--- config.mk ---
export PLATFORM = asap7
export DESIGN_NAME = spi_frame_receiver
export DESIGN_NICKNAME = d
export VERILOG_FILES = /design/src/rtl/spi_rx_pkg.sv /design/src/rtl/spi_frame_receiver_sync_edge.sv /design/src/rtl/spi_frame_receiver.sv
export SDC_FILE = /design/constraint.sdc
export NUM_CORES = 1
export LEC_CHECK = 0
export ABC_AREA = 0
export CORE_AREA = 1.2 1.2 8.9 9.1
export CORNER = TC
export CTS_BUF_LIST = BUFx4_ASAP7_75t_R BUFx8_ASAP7_75t_R
export DETAILED_ROUTE_END_ITERATION = 8
export DIE_AREA = 0 0 10.1 10.3
export DONT_BUFFER_PORTS = 1
export PLACE_DENSITY = 0.81
export SYNTH_ARGS = -nofsm -noshare
export SYNTH_HDL_FRONTEND = slang
export SYNTH_SLANG_ARGS = --single-unit
--- constraint.sdc ---
# times in ps, capacitances in fF
create_clock -name clk -period 190 [get_ports clk]
set_input_delay 19 -clock clk [delete_from_list [all_inputs] [get_ports clk]]
set_output_delay 19 -clock clk [all_outputs]
set_load 10 [all_outputs]
--- src/rtl/spi_rx_pkg.sv ---
// Shared constants and state type for the SPI frame receiver and the
// downstream address decoder that consumes its words.
package spi_rx_pkg;

    localparam int FRAME_BITS_DEFAULT = 16;

    // Frame field layout, also used by the decoder.
    localparam int ADDR_MSB    = 15;
    localparam int ADDR_LSB    = 12;
    localparam int PAYLOAD_MSB = 7;

    typedef enum logic [1:0] {
        IDLE    = 2'd0,
        SHIFT   = 2'd1,
        WAIT_CS = 2'd2
    } rx_state_t;

endpackage

--- src/rtl/spi_frame_receiver_sync_edge.sv ---
// Multi-flop synchronizer for one asynchronous pin, plus one further delayed
// flop so rising/falling edges of the synchronized level can be detected.
module sync_edge #(
    parameter int   SYNC_STAGES = 2,
    parameter logic RESET_VAL   = 1'b0
) (
    input  logic clk,
    input  logic rst,
    input  logic din,
    output logic level,
    output logic rise,
    output logic fall
);

    logic [SYNC_STAGES-1:0] stage_reg;
    logic                   delayed_reg;

    always_ff @(posedge clk) begin
        if (rst) begin
            stage_reg   <= {SYNC_STAGES{RESET_VAL}};
            delayed_reg <= RESET_VAL;
        end else begin
            stage_reg   <= {stage_reg[SYNC_STAGES-2:0], din};
            delayed_reg <= stage_reg[SYNC_STAGES-1];
        end
    end

    assign level = stage_reg[SYNC_STAGES-1];
    assign rise  = level & ~delayed_reg;
    assign fall  = ~level & delayed_reg;

endmodule

--- src/rtl/spi_frame_receiver.sv ---
// SPI slave (CPOL=0, CPHA=0) that deserializes fixed-length frames into the
// clk domain and hands each word out through a one-entry valid/ready buffer.
module spi_frame_receiver
    import spi_rx_pkg::*;
#(
    parameter int FRAME_BITS  = FRAME_BITS_DEFAULT,
    parameter int SYNC_STAGES = 2
) (
    input  logic                  clk,
    input  logic                  rst,
    input  logic                  spi_sck,
    input  logic                  spi_cs_n,
    input  logic                  spi_mosi,
    output logic [FRAME_BITS-1:0] frame_data,
    output logic                  frame_valid,
    input  logic                  frame_ready,
    output logic                  frame_err,
    output logic                  overrun,
    input  logic                  overrun_clr,
    output logic                  busy
);

    localparam int CNT_W = $clog2(FRAME_BITS);
    localparam logic [CNT_W-1:0] LAST_BIT = CNT_W'(FRAME_BITS - 1);

    logic sck_level_unused, sck_rise, sck_fall_unused;
    logic cs_level, cs_rise, cs_fall;
    logic mosi_level, mosi_rise_unused, mosi_fall_unused;

    sync_edge #(.SYNC_STAGES(SYNC_STAGES), .RESET_VAL(1'b0)) u_sck (
        .clk(clk), .rst(rst), .din(spi_sck),
        .level(sck_level_unused), .rise(sck_rise), .fall(sck_fall_unused)
    );

    sync_edge #(.SYNC_STAGES(SYNC_STAGES), .RESET_VAL(1'b1)) u_cs (
        .clk(clk), .rst(rst), .din(spi_cs_n),
        .level(cs_level), .rise(cs_rise), .fall(cs_fall)
    );

    sync_edge #(.SYNC_STAGES(SYNC_STAGES), .RESET_VAL(1'b0)) u_mosi (
        .clk(clk), .rst(rst), .din(spi_mosi),
        .level(mosi_level), .rise(mosi_rise_unused), .fall(mosi_fall_unused)
    );

    rx_state_t              state_reg, state_next;
    logic [CNT_W-1:0]       bit_cnt_reg;
    logic [FRAME_BITS-1:0]  shift_reg;
    logic                   long_frame_reg;
    logic [SYNC_STAGES:0]   settle_reg;
    logic                   armed_reg;
    logic [FRAME_BITS-1:0]  data_reg;
    logic                   valid_reg;
    logic                   err_reg;
    logic                   overrun_reg;

    logic                   start, shift_en, word_done, err_next;
    logic                   long_set, long_clr, overrun_set;
    logic [FRAME_BITS-1:0]  done_word;

    assign done_word   = {shift_reg[FRAME_BITS-2:0], mosi_level};
    assign overrun_set = word_done & valid_reg & ~frame_ready;

    always_ff @(posedge clk) begin
        if (rst) state_reg <= IDLE;
        else     state_reg <= state_next;
    end

    always_comb begin
        state_next = state_reg;
        start      = 1'b0;
        shift_en   = 1'b0;
        word_done  = 1'b0;
        err_next   = 1'b0;
        long_set   = 1'b0;
        long_clr   = 1'b0;
        case (state_reg)
            IDLE: begin
                // Only a genuine falling edge seen after cs_n was high starts a frame.
                if (cs_fall && armed_reg) begin
                    start      = 1'b1;
                    state_next = SHIFT;
                end
            end
            SHIFT: begin
                if (cs_rise) begin
                    err_next   = (bit_cnt_reg != '0);
                    state_next = IDLE;
                end else if (sck_rise) begin
                    shift_en = 1'b1;
                    if (bit_cnt_reg == LAST_BIT) begin
                        word_done  = 1'b1;
                        state_next = WAIT_CS;
                    end
                end
            end
            WAIT_CS: begin
                if (cs_rise) begin
                    err_next   = long_frame_reg;
                    long_clr   = 1'b1;
                    state_next = IDLE;
                end else if (sck_rise) begin
                    long_set = 1'b1;
                end
            end
            default: state_next = IDLE;
        endcase
    end

    always_ff @(posedge clk) begin
        if (rst) begin
            bit_cnt_reg    <= '0;
            shift_reg      <= '0;
            long_frame_reg <= 1'b0;
            settle_reg     <= '0;
            armed_reg      <= 1'b0;
            data_reg       <= '0;
            valid_reg      <= 1'b0;
            err_reg        <= 1'b0;
            overrun_reg    <= 1'b0;
        end else begin
            err_reg    <= err_next;
            // The synchronizer holds reset levels until refilled with real pin samples.
            settle_reg <= {settle_reg[SYNC_STAGES-1:0], 1'b1};
            if (settle_reg[SYNC_STAGES] && cs_level) armed_reg <= 1'b1;

            if (start) begin
                bit_cnt_reg <= '0;
                shift_reg   <= '0;
            end else if (shift_en) begin
                bit_cnt_reg <= bit_cnt_reg + 1'b1;
                shift_reg   <= done_word;
            end

            if (long_clr)      long_frame_reg <= 1'b0;
            else if (long_set) long_frame_reg <= 1'b1;

            if (word_done) begin
                if (!valid_reg || frame_ready) begin
                    data_reg  <= done_word;
                    valid_reg <= 1'b1;
                end
            end else if (valid_reg && frame_ready) begin
                valid_reg <= 1'b0;
            end

            if (overrun_set)      overrun_reg <= 1'b1;
            else if (overrun_clr) overrun_reg <= 1'b0;
        end
    end

    assign frame_data  = data_reg;
    assign frame_valid = valid_reg;
    assign frame_err   = err_reg;
    assign overrun     = overrun_reg;
    assign busy        = (state_reg != IDLE);

endmodule

Yosys cells after proc, flatten, opt, wreduce, memory -nomap -nowiden --
Index checks and enable logic that the tools add are counted. W data, S select, Z words.
Cells by class: add/sub/neg operators 1, equality and inequality tests 8, muxes and demuxes 27, bitwise gates (word level) 9, reduce and logical (&&, ||, !) cells 15
Operators by type and width (number):
- $mux W1 | 20
- $mux W2 | 5
- $ne A3 B3 Y1 const B | 2
- $pmux W2 S3 | 1
- $reduce_bool A2 Y1 | 3
- $and A1 B1 Y1 | 5
- $add A4 B1 Y4 const B | 1
- $eq A4 B4 Y1 const B | 1
- $ne A2 B2 Y1 const B | 2
- $not A1 Y1 | 4
- $reduce_and A2 Y1 | 2
- $reduce_and A4 Y1 | 1
- $reduce_bool A4 Y1 | 1
- $reduce_or A2 Y1 | 2
- $logic_and A1 B1 Y1 | 3
- $eq A2 B1 Y1 const B | 1
- $eq A2 B2 Y1 const B | 1
- $logic_not A2 Y1 | 1
- $ne A2 B1 Y1 const B | 1
- $pmux W1 S2 | 1
- $logic_not A1 Y1 | 1
- $logic_or A1 B1 Y1 | 1
Word-level totals: flip-flop bits (word level) 53, input port bits 7, output and inout bits 20, word-level logic and storage cells 76

Longest topological paths before layout --
Gate-level depths: netlist of run 1.
word-level depth 8, mapped depth 6, gate-level depth less buffers 4

Hierarchy --
A second synthesis of run 1 with hierarchy kept.
Unflattened totals: cells, all modules 235, area total of the unflattened synthesis 31.595 um2
By module, submodules not included:
- spi_frame_receiver | instances 1, cells each 205, area an instance 27.090 um2, seq. area each 13.122 um2
- sync_edge | instances 3, cells each 10, area an instance 1.502 um2, seq. area each 0.875 um2

Worst setup path after synthesis of run 1 --
No wires, ideal clock.
path kind register to register, start register bit_cnt_reg[0], end register data_reg[10] (netlist: frame_data[10]), library setup time 8.7 ps, data arrival time 215.6 ps, required time 181.3 ps, slack -34.3 ps, cell stages (with the launch flop) 7, buffers on the path 2, period minus slack after synthesis 224.3 ps, path through DFFHQNx1 -> NOR2x2 -> AND5x2 -> BUFx6f -> BUFx4f -> AND4x1 -> AOI211x1
On the way: word-level cells in the longest chain between the ends 6
Ends and longest elaborated chain:
- from (decl) | RTL line spi_frame_receiver.sv:46 | logic [CNT_W-1:0] bit_cnt_reg;
- from (signal assigned) | RTL line spi_frame_receiver.sv:130 | bit_cnt_reg <= bit_cnt_reg + 1'b1;
- $eq A4 B4 Y1 | RTL line spi_frame_receiver.sv:90 | if (bit_cnt_reg == LAST_BIT) begin
- $mux W1 | RTL line spi_frame_receiver.sv:90
- $mux W1 | RTL line spi_frame_receiver.sv:88 | end else if (sck_rise) begin
- $mux W1 | RTL line spi_frame_receiver.sv:85 | if (cs_rise) begin
- $mux W1 | RTL line spi_frame_receiver.sv:76 | case (state_reg)
- $reduce_and A2 Y1 (no line)
- to (signal assigned) | RTL line spi_frame_receiver.sv:139 | data_reg <= done_word;
- to (decl) | RTL line spi_frame_receiver.sv:51 | logic [FRAME_BITS-1:0] data_reg;
No other way between the ends. A chain may end at the register's enable or synchronous reset.

Worst setup path after layout of run 1 --
start register u_cs.stage_reg[1], end register bit_cnt_reg[0]
On the way: word-level cells in the longest chain between the ends 6, elaborated cells between the ends (all ways) 9, those cells by class mux (4); bitwise (3); reduce/logical (2)
Ends and longest elaborated chain:
- from (decl) | RTL line spi_frame_receiver_sync_edge.sv:15 | logic [SYNC_STAGES-1:0] stage_reg;
- from (signal assigned) | RTL line spi_frame_receiver_sync_edge.sv:20 | stage_reg <= {SYNC_STAGES{RESET_VAL}};
- from (signal assigned) | RTL line spi_frame_receiver_sync_edge.sv:23 | stage_reg <= {stage_reg[SYNC_STAGES-2:0], din};
- $not A1 Y1 | RTL line spi_frame_receiver_sync_edge.sv:30 | assign fall = ~level & delayed_reg;
- $and A1 B1 Y1 | RTL line spi_frame_receiver_sync_edge.sv:30
- $logic_and A1 B1 Y1 | RTL line spi_frame_receiver.sv:79 | if (cs_fall && armed_reg) begin
- $mux W1 | RTL line spi_frame_receiver.sv:79
- $mux W1 | RTL line spi_frame_receiver.sv:76
- $reduce_or A2 Y1 (no line)
Parallel ways exist; a longest one is shown, timed or not.

==> results of run 1 <==
final timing paths:
check	startpoint	endpoint	depth (start not counted)
worst min register to register	u_cs.stage_reg[0]	u_cs.stage_reg[1]	1
worst max-delay path	u_cs.stage_reg[1]	bit_cnt_reg[0]	4
worst max register to register	u_cs.stage_reg[1]	bit_cnt_reg[0]	4
worst min-delay path	rst	state_reg[1]	1
layer usage:
| layer | vias to the layer above | wire, microns |
|---|---|---|
| M1 | 880 | - |
| M5 | 0 | 14 |
| M6 | 0 | 0 |
| M7 | - | 0 |
| M4 | 18 | 50 |
| M2 | 1117 | 214 |
| M3 | 115 | 278 |
metrics by stage:
step | hold slack, ps | power [mW]
final | -44.04 | 0.5295
after global placement | 19.28 | 0.3641
after detailed placement | 19.07 | 0.3643
after CTS | -47.51 | 0.5294
after global routing | -46.84 | 0.5430
after floorplan | 25.05 | 0.3664
kinds of logic (layout without fill, tap and decap cells):
| kind of cell | count (synthesis) | after routing | share of synthesized area |
|---|---|---|---|
| AOI/OAI and AO/OA | 43 | 43 | 0.2079 |
| buffers and inverters | 49 | 111 | 0.09662 |
| DFF | 53 | 53 | 0.4720 |
| and+or+nand+nor | 74 | 74 | 0.2235 |
what timing repair did:
item / CTS / global route
pin swaps: 20 / 8
setup endpoints to repair: 51 / 50
setup buffers: 7 / 1
hold endpoints to repair: 51 / 38
gates resized for setup: 16 / 15
cloned: 0 / 2
synthesized netlist by cell type:
library cell,n,share of area
AND2x2,3,0.0080
AND3x1,22,0.059
AND4x1,17,0.053
AND5x1,1,0.0036
AND5x2,1,0.0089
AO21x1,4,0.011
AO33x2,1,0.0045
AOI211x1,31,0.17
AOI21x1,2,0.0071
AOI221x1,1,0.0062
BUFx12f,1,0.0080
BUFx2,9,0.020
BUFx3,2,0.0053
BUFx4f,3,0.011
BUFx6f,2,0.0089
DFFHQNx1,53,0.47
INVx1,30,0.040
INVx2,2,0.0036
NAND2x1,8,0.021
NAND2x2,1,0.0045
NAND3x2,1,0.0089
NOR2x1,10,0.027
NOR2x2,1,0.0045
OA211x2,2,0.0071
OA21x2,1,0.0031
OAI21x1,1,0.0036
OR2x2,4,0.011
OR3x1,3,0.0080
OR4x1,1,0.0031
OR5x1,1,0.0036
worst max-delay path, stage by stage (launching register included):
cell	delay (ps)
DFFHQNx1	67
OA211x2	55
BUFx6f	31
AO21x1	20
AND3x1	25
final cells by class:
type | count | area share
Clock buffer | 6 | 0.01518
Clock inverter | 2 | 0.004337
Inverter | 32 | 0.04156
Multi-Input combinational cell | 117 | 0.3567
Sequential cell | 53 | 0.3831
Tap cell | 56 | 0.04048
Timing Repair Buffer | 71 | 0.1587
power breakdown:
part	internal [mW]	total [mW]	switching, mW
Sequential	0.330	0.332	0.00200
Clock	0.0626	0.167	0.104
Combinational	0.0166	0.0300	0.0134
==> metrics.yaml, run 1 <==
setup_path:
  critical_path_required_ps: 236
  arrival_ps: 259
  crit_path_end_kind: "flip-flop"
  r2r_slack_ps: -22
  startpoint_type: "flip-flop"
  critPathMaxFanout: 9
  critPathKind: "flip-flop to flip-flop"
flow_run:
  max_cap_violations: 0
synth:
  syn_nets: 226
  synth-seq-area-share: 0.4720
  netlist_area_sq_um: 32.75
  synth_cells: 219
  yosysWarnings: 1
  ys_types: 30
  syn_avg_cell_area_sq_um: 0.1495
  ys_ff_latch: 53
cells_and_area:
  post_layout_nonfiller_instances: 337
  nets: 287
  design_area_sq_um: 40.34
  final_common_cell: "DFFHQNx1"
  regArea_sq_um: 15.45
  largest_reg_flops: 16
  drive_gt1_frac: 0.4093
  fillCellCount: 237
  final_util: 0.7009
  final_cell_mix: "DFFHQNx1, BUFx2, AOI211x1"
  area_growth_syn_to_layout_pct: 23.20
  multi_input_area_sq_um: 14.39
  n_antenna_cell: 0
sta:
  skew_ps: 4.803
  max_freq_mhz: 4708
  finalHoldViolCount: 37
  max-slew-margin-rel: 0.7009
  layout_setup_ws_ps: -22.41
  period_needed_ps: 212.4
  holdWs_ps: -44.04
  rsz0062_at_grt: "yes"
  setup_tns_ps: -681.3
  slew_violations: 0
  finalSetupViolCount: 40
  tightest_slew_ps: 95.73
  post-route-period-util: 1.118
place:
  gp_congestion: 0.4908
  place_hpwl_microns: 352.1
  dpl_cell_area_sq_um: 35.36
  port_buffers: 0
  place_ws_ps: -24.12
  dp_cells: 285
clock_tree:
  root_buffer: "BUFx4"
  cts_tree: "built"
  clk_latency_ps: 59
  h-tree-depth: 2
  clk_pin_slew_worst_paths_ps: 31
  numCtsBuffers: 5
  postCtsHoldBufs: 34
  clkSinkCount: 53
  clockBufferDepth: 2
global_route:
  grt_busiest_layer: "M2"
  grt_max_degree: 30
  use_m3: 0.1373
  overflow: 0
  grtUsagem2: 0.1459
  grt_use_total: 0.06686
  first_global_vias: 2073
  m4_usage: 0.02334
  grt_pass1_wl_microns: 918
power:
  power.leakage_nw: 38.99
  ir_drop_mv: 3.790
  pwr_density_cell_nw_per_um2: 13130
die:
  row_count: 28
  core_sq_um: 57.56
  initial_utilization: 0.5689
  die_area_sq_um: 104.0
  die_w_microns: 10.10
  die_y_microns: 10.30
  ios: 27
outcome:
  violations: "negative hold slack, negative setup slack"
  status: "finished, violations left"
routing:
  drt_wl_total_microns: 558
  first_pass_iters: 2
  ant_nets: 0
  route.detailed.drc: 0
  routed_via_density: 6.320
  vias: 2130
  wl_per_cell_microns: 1.656
  first_iter_violations: 52
min_path:
  hold_class: "primary input to flip-flop"
Note: power is estimated with default switching activity, not from simulation.
==> run 2: changes to the inputs <==
--- a/config.mk
+++ b/config.mk
@@ -6,13 +6,15 @@
 export NUM_CORES = 1
 export LEC_CHECK = 0
 export ABC_AREA = 0
-export CORE_AREA = 1.2 1.2 8.9 9.1
+export CORE_AREA = 1.2 1.2 10.2 10.4
 export CORNER = TC
 export CTS_BUF_LIST = BUFx4_ASAP7_75t_R BUFx8_ASAP7_75t_R
 export DETAILED_ROUTE_END_ITERATION = 8
-export DIE_AREA = 0 0 10.1 10.3
+export DIE_AREA = 0 0 11.4 11.6
 export DONT_BUFFER_PORTS = 1
-export PLACE_DENSITY = 0.81
+export GPL_TIMING_DRIVEN = 0
+export PLACE_DENSITY = 0.64
 export SYNTH_ARGS = -nofsm -noshare
 export SYNTH_HDL_FRONTEND = slang
 export SYNTH_SLANG_ARGS = --single-unit
+export TNS_END_PERCENT = 50
==> run 2 against run 1 <==
  * Count of clock-buffer cells in the layout unchanged
  * Combinational power up 7.3%
  * The run ends with negative setup slack unresolved
  * Flip-flop and latch count unchanged
  * Power up 1.1%
  * Highest routed layer unchanged
  * Clock skew down 1.4 ps
  * Register-to-register slack worse by 5 ps
  * Die area up 27%
  * Cell area up 0.98%
  * Critical endpoint is now frame_data[11]
  * Critical path type unchanged
  * Global-route usage down 1.1 points
==> metrics.yaml, run 2 (synthesized netlist as in run 1, its figures left out) <==
flow_run:
  max_cap_violations: 0
die:
  die_y_microns: 11.60
  ios: 27
  row_count: 33
  initial_utilization: 0.4125
  die_area_sq_um: 132.2
  core_sq_um: 79.39
  die_w_microns: 11.40
power:
  sequentialPowerShare: 0.621
  p_sw_uw: 127.2
  fin_total_pwr_uw: 535.3
  p_clk_frac: 0.319
  ir_drop_mv: 4.526
  p_int_uw: 408.1
  pwr_density_cell_nw_per_um2: 13140
  swShare: 0.2375
  power.leakage_nw: 40.63
  comb_power_share: 0.060
cells_and_area:
  area_growth_syn_to_layout_pct: 24.40
  drive_gt1_frac: 0.3802
  nets: 269
  n_antenna_cell: 0
  regArea_sq_um: 15.45
  final_common_cell: "DFFHQNx1"
  largest_reg_flops: 16
  multi_input_area_sq_um: 14.48
  fillCellCount: 406
  final_cell_mix: "DFFHQNx1, AOI211x1, AND3x1"
routing:
  wl_per_cell_microns: 1.812
  drt_wl_total_microns: 596
  ant_nets: 0
  first_iter_violations: 68
  vias: 2050
  routed_via_density: 6.231
  first_pass_iters: 2
  route.detailed.drc: 0
outcome:
  status: "finished, violations left"
  violations: "negative setup slack"
sta:
  holdWs_ps: 3.245
  finalHoldViolCount: 0
  period_needed_ps: 217.1
  tightest_slew_ps: 97.08
  finalSetupViolCount: 42
  skew_ps: 3.382
  slew_violations: 0
  max-slew-margin-rel: 0.6966
  max_freq_mhz: 4606
  layout_setup_ws_ps: -27.13
  rsz0062_at_grt: "yes"
  post-route-period-util: 1.143
clock_tree:
  clockBufferDepth: 2
  clk_pin_slew_worst_paths_ps: 31
  cts_tree: "built"
  clk_latency_ps: 59
  clkSinkCount: 53
  numCtsBuffers: 5
  root_buffer: "BUFx4"
  h-tree-depth: 2
global_route:
  grt_use_total: 0.05571
  grt_max_degree: 17
  grt_pass1_wl_microns: 967
  overflow: 0
  first_global_vias: 1960
place:
  place_hpwl_microns: 376.7
  port_buffers: 0
  gp_congestion: 0.5223
setup_path:
  arrival_ps: 272
  crit_path_end_kind: "flip-flop"
  critical_path_required_ps: 245
  critPathKind: "flip-flop to flip-flop"
  critPathMaxFanout: 10
  startpoint_type: "flip-flop"
min_path:
  hold_class: "primary input to flip-flop"
## run 2: stage by stage
step	area (sq um)	setup slack, ps	TNS [ps]	util	cells
2_1_floorplan	33.26	-27.29	-926.9	-	219
3_3_place_gp	35.18	-40.40	-1357	0.4432	285
3_5_place_dp	35.18	-41.14	-1404	0.4432	285
4_1_cts	40.37	-26.74	-948.1	0.5085	327
5_1_grt	40.74	-34.04	-1227	0.5131	329
6_report	40.74	-27.13	-945.9	0.5131	329
## run 2: timing repair
item	4_1_cts	5_1_grt
hold endpoints to repair	10	0
hold buffers	12	0
setup buffers	17	3
pin swaps	4	10
endpoints found under the setup margin	57	45
gates resized for setup	31	9
cloned	5	0
## run 2: final timing paths
path                     startpoint           endpoint  slack, ps  cells past startpoint
setup / recovery     bit_cnt_reg[1]     frame_data[11]        -27                      6
hold / removal                  rst      frame_data[1]          3                      3
setup reg to reg     bit_cnt_reg[1]     frame_data[11]        -27                      6
hold reg to reg   u_cs.stage_reg[0]  u_cs.stage_reg[1]         46                      1
## run 2: cell type report
class                           count  area share
Buffer                             17     0.06764
Clock buffer                        6     0.01503
Clock inverter                      2    0.004295
Inverter                           32     0.04152
Multi-Input combinational cell    117      0.3554
Sequential cell                    53      0.3794
Tap cell                           66     0.04724
Timing Repair Buffer               36     0.08948
## run 2: critical path: stages (launching register included)
cell and delay, ps:
DFFHQNx1 70, NOR2x2 17, AND5x2 38, BUFx6f 22, BUFx12f 19, AND4x1 32
AOI211x1 12
## run 2: layer usage
layer  track usage  vias to the layer above  routed length [microns]
M7               0                        -                        0
M4         0.02001                       19                       41
M6               0                        0                        0
M2          0.1238                     1105                      257
M5         0.01884                        0                       16
M1               -                      844                        -
M3          0.1087                       82                      281
## run 2: power groups by stage
| stage | clock [mW] | combinational (mW) | sequential [mW] |
|---|---|---|---|
| 6_report | 0.171 | 0.0322 | 0.333 |
| 4_1_cts | 0.172 | 0.0315 | 0.333 |
| 2_1_floorplan | 0 | 0.0191 | 0.347 |
| 5_1_grt | 0.180 | 0.0337 | 0.333 |
| 3_5_place_dp | 0 | 0.0214 | 0.347 |
| 3_3_place_gp | 0 | 0.0214 | 0.347 |
==> run 3: changes to the inputs <==
--- a/config.mk
+++ b/config.mk
@@ -8,7 +8,6 @@
 export ABC_AREA = 0
 export CORE_AREA = 1.2 1.2 10.2 10.4
 export CORNER = TC
-export CTS_BUF_LIST = BUFx4_ASAP7_75t_R BUFx8_ASAP7_75t_R
 export DETAILED_ROUTE_END_ITERATION = 8
 export DIE_AREA = 0 0 11.4 11.6
 export DONT_BUFFER_PORTS = 1
==> constraint.sdc (replaced) <==
# times in ps, capacitances in fF
create_clock -name clk -period 170 [get_ports clk]
set_input_delay 17 -clock clk [delete_from_list [all_inputs] [get_ports clk]]
set_output_delay 17 -clock clk [all_outputs]
set_load 10 [all_outputs]
==> run 3 against run 2 <==
  * Die area is the same
  * Routed wire length shrank 2.2%
  * Critical path depth is the same
  * Final cell count grew 0.30%
  * Clock skew grew 2.2 ps
  * Critical path type unchanged
  * Core utilization grew 0.75 points
  * Largest power group unchanged
  * The flow still finishes with violations (negative setup slack)
  * Flip-flop and latch count is the same
  * Via count shrank 0.68%
  * Register-to-register slack lost 24 ps
  * Combinational power grew 7.1%
==> metrics.yaml, run 3 (synthesized netlist as in run 1, its figures left out) <==
outcome:
  status: "finished, violations left"
  violations: "negative setup slack"
setup_path:
  startpoint_type: "flip-flop"
  r2r_slack_ps: -51
  r2r-start: "state_reg[0]"
  crit_path_end_kind: "flip-flop"
  critPathMaxFanout: 10
  critPathKind: "flip-flop to flip-flop"
  slowest_stage: "DFFHQNx1"
  critical_path_required_ps: 212
  r2r_cells: 6
  max_stage_delay_ps: 70
  r2r-end: "frame_data[9]"
  crit_chain: "INVx2 > OA211x2 > BUFx6f > BUFx12f > AND4x1 > AOI211x1"
  arrival_ps: 264
place:
  place_hpwl_microns: 376.7
  port_buffers: 0
  gp_congestion: 0.5223
global_route:
  use_m3: 0.1060
  m4_usage: 0.01912
  first_global_vias: 1972
  grt_max_degree: 17
  grt_busiest_layer: "M2"
  grt_pass1_wl_microns: 965
  grt_use_total: 0.05504
  overflow: 0
  grtUsagem2: 0.1238
cells_and_area:
  drive_gt1_frac: 0.3864
  area_growth_syn_to_layout_pct: 26.22
  n_antenna_cell: 0
  multi_input_area_sq_um: 14.30
  final_cell_mix: "DFFHQNx1, AOI211x1, BUFx2"
  final_common_cell: "DFFHQNx1"
  fillCellCount: 399
  nets: 270
  largest_reg_flops: 16
  regArea_sq_um: 15.45
power:
  power.leakage_nw: 42.50
  fin_total_pwr_uw: 676.6
  p_sw_uw: 140.1
  sequentialPowerShare: 0.548
  ir_drop_mv: 6.078
  swShare: 0.2070
  p_int_uw: 536.5
  comb_power_share: 0.051
  pwr_density_cell_nw_per_um2: 16370
  p_clk_frac: 0.401
sta:
  holdWs_ps: 5.558
  finalSetupViolCount: 59
  setup_tns_ps: -2014
  rsz0062_at_grt: "yes"
  slew_violations: 0
  finalHoldViolCount: 0
  skew_ps: 5.610
  tightest_slew_ps: 68.46
  max-slew-margin-rel: 0.7861
  layout_setup_ws_ps: -51.47
  post-route-period-util: 1.303
  max_freq_mhz: 4515
  period_needed_ps: 221.5
clock_tree:
  cts_tree: "built"
  h-tree-depth: 2
  numCtsBuffers: 5
  clk_latency_ps: 59
  clk_pin_slew_worst_paths_ps: 47
  root_buffer: "BUFx2"
  clockBufferDepth: 2
  clkSinkCount: 53
routing:
  ant_nets: 0
  routed_via_density: 6.170
  route.detailed.drc: 0
  first_pass_iters: 3
  wl_per_cell_microns: 1.767
  drt_wl_total_microns: 583
  first_iter_violations: 42
  vias: 2036
die:
  initial_utilization: 0.4125
  die_area_sq_um: 132.2
  core_sq_um: 79.39
  die_y_microns: 11.60
  ios: 27
  row_count: 33
  die_w_microns: 11.40
min_path:
  hold_start: "rst"
  worstHoldPathCells: 4
  min_to: "shift_reg[14]"
  hold_class: "primary input to flip-flop"
flow_run:
  max_cap_violations: 0
-- run 3: cell types whose count changed in the layout (fill, tap and decap cells not counted) --
| cell | change |
|---|---|
| AND5x1 | +1 |
| AND5x2 | -1 |
| BUFx2 | +10 |
| BUFx24 | +2 |
| BUFx3 | +1 |
| BUFx4 | -6 |
| BUFx4f | -4 |
| INVx1 | -2 |
| INVx2 | -17 |
| INVx3 | +18 |
| INVx4 | -2 |
| INVx5 | +1 |
-- run 3: per-layer routing --
metal	part of all wire	routed length (microns)
M2	0.43	253
M3	0.46	271
M4	0.069	40
M5	0.029	17
M6	0	0
M7	0	0
-- run 3: worst max-delay path, delay by kind of cell, from the launching register on --
kind	cells	cell delay (ps)
simple gates	1	20
flops	1	70
compound gates	2	53
buf+inv	3	58
-- run 3: timing repair --
action                     in CTS  in global routing
setup buffers                  14                  6
setup endpoints to repair      61                 61
hold buffers                   16                  0
resized for setup              51                 10
gates cloned                    2                  0
pin swaps                      15                 11
hold endpoints to repair       14                  0
-- run 3: cell type report --
class                   count  share of cell area
inverters                  32             0.04903
repair buffers             37             0.08395
well taps                  66             0.04656
multi-input cells         117              0.3460
clock buffers               8             0.03175
flip-flops and latches     53              0.3739
plain buffers              17             0.06878
-- run 3: worst max-delay path by stage --
stage	cells after the start	slack, ps	end	start
after CTS	6	-51	frame_data[13]	bit_cnt_reg[1]
after global routing	6	-57	frame_data[4]	bit_cnt_reg[1]
after floorplan	6	-47	frame_data[10]	u_sck.stage_reg[1]
after global placement	6	-60	frame_data[9]	u_sck.stage_reg[1]
after detailed placement	6	-61	frame_data[15]	state_reg[0]
final	6	-51	frame_data[9]	state_reg[0]
-- run 3: power groups by stage --
stage	clock network [mW]	logic, mW	registers (mW)
final	0.271	0.0345	0.371
after global routing	0.282	0.0363	0.371
after CTS	0.275	0.0334	0.371
after detailed placement	0	0.0239	0.388
after global placement	0	0.0239	0.388
after floorplan	0	0.0213	0.388
-- run 3: stage by stage --
| stage | instances | utilization | setup WS (ps) | cell area (sq um) |
|---|---|---|---|---|
| after floorplan | 219 | - | -47.29 | 33.26 |
| after global placement | 285 | 0.4432 | -60.40 | 35.18 |
| after detailed placement | 285 | 0.4432 | -61.14 | 35.18 |
| after CTS | 325 | 0.5120 | -51.10 | 40.65 |
| after global routing | 330 | 0.5207 | -56.62 | 41.33 |
| final | 330 | 0.5207 | -51.47 | 41.33 |
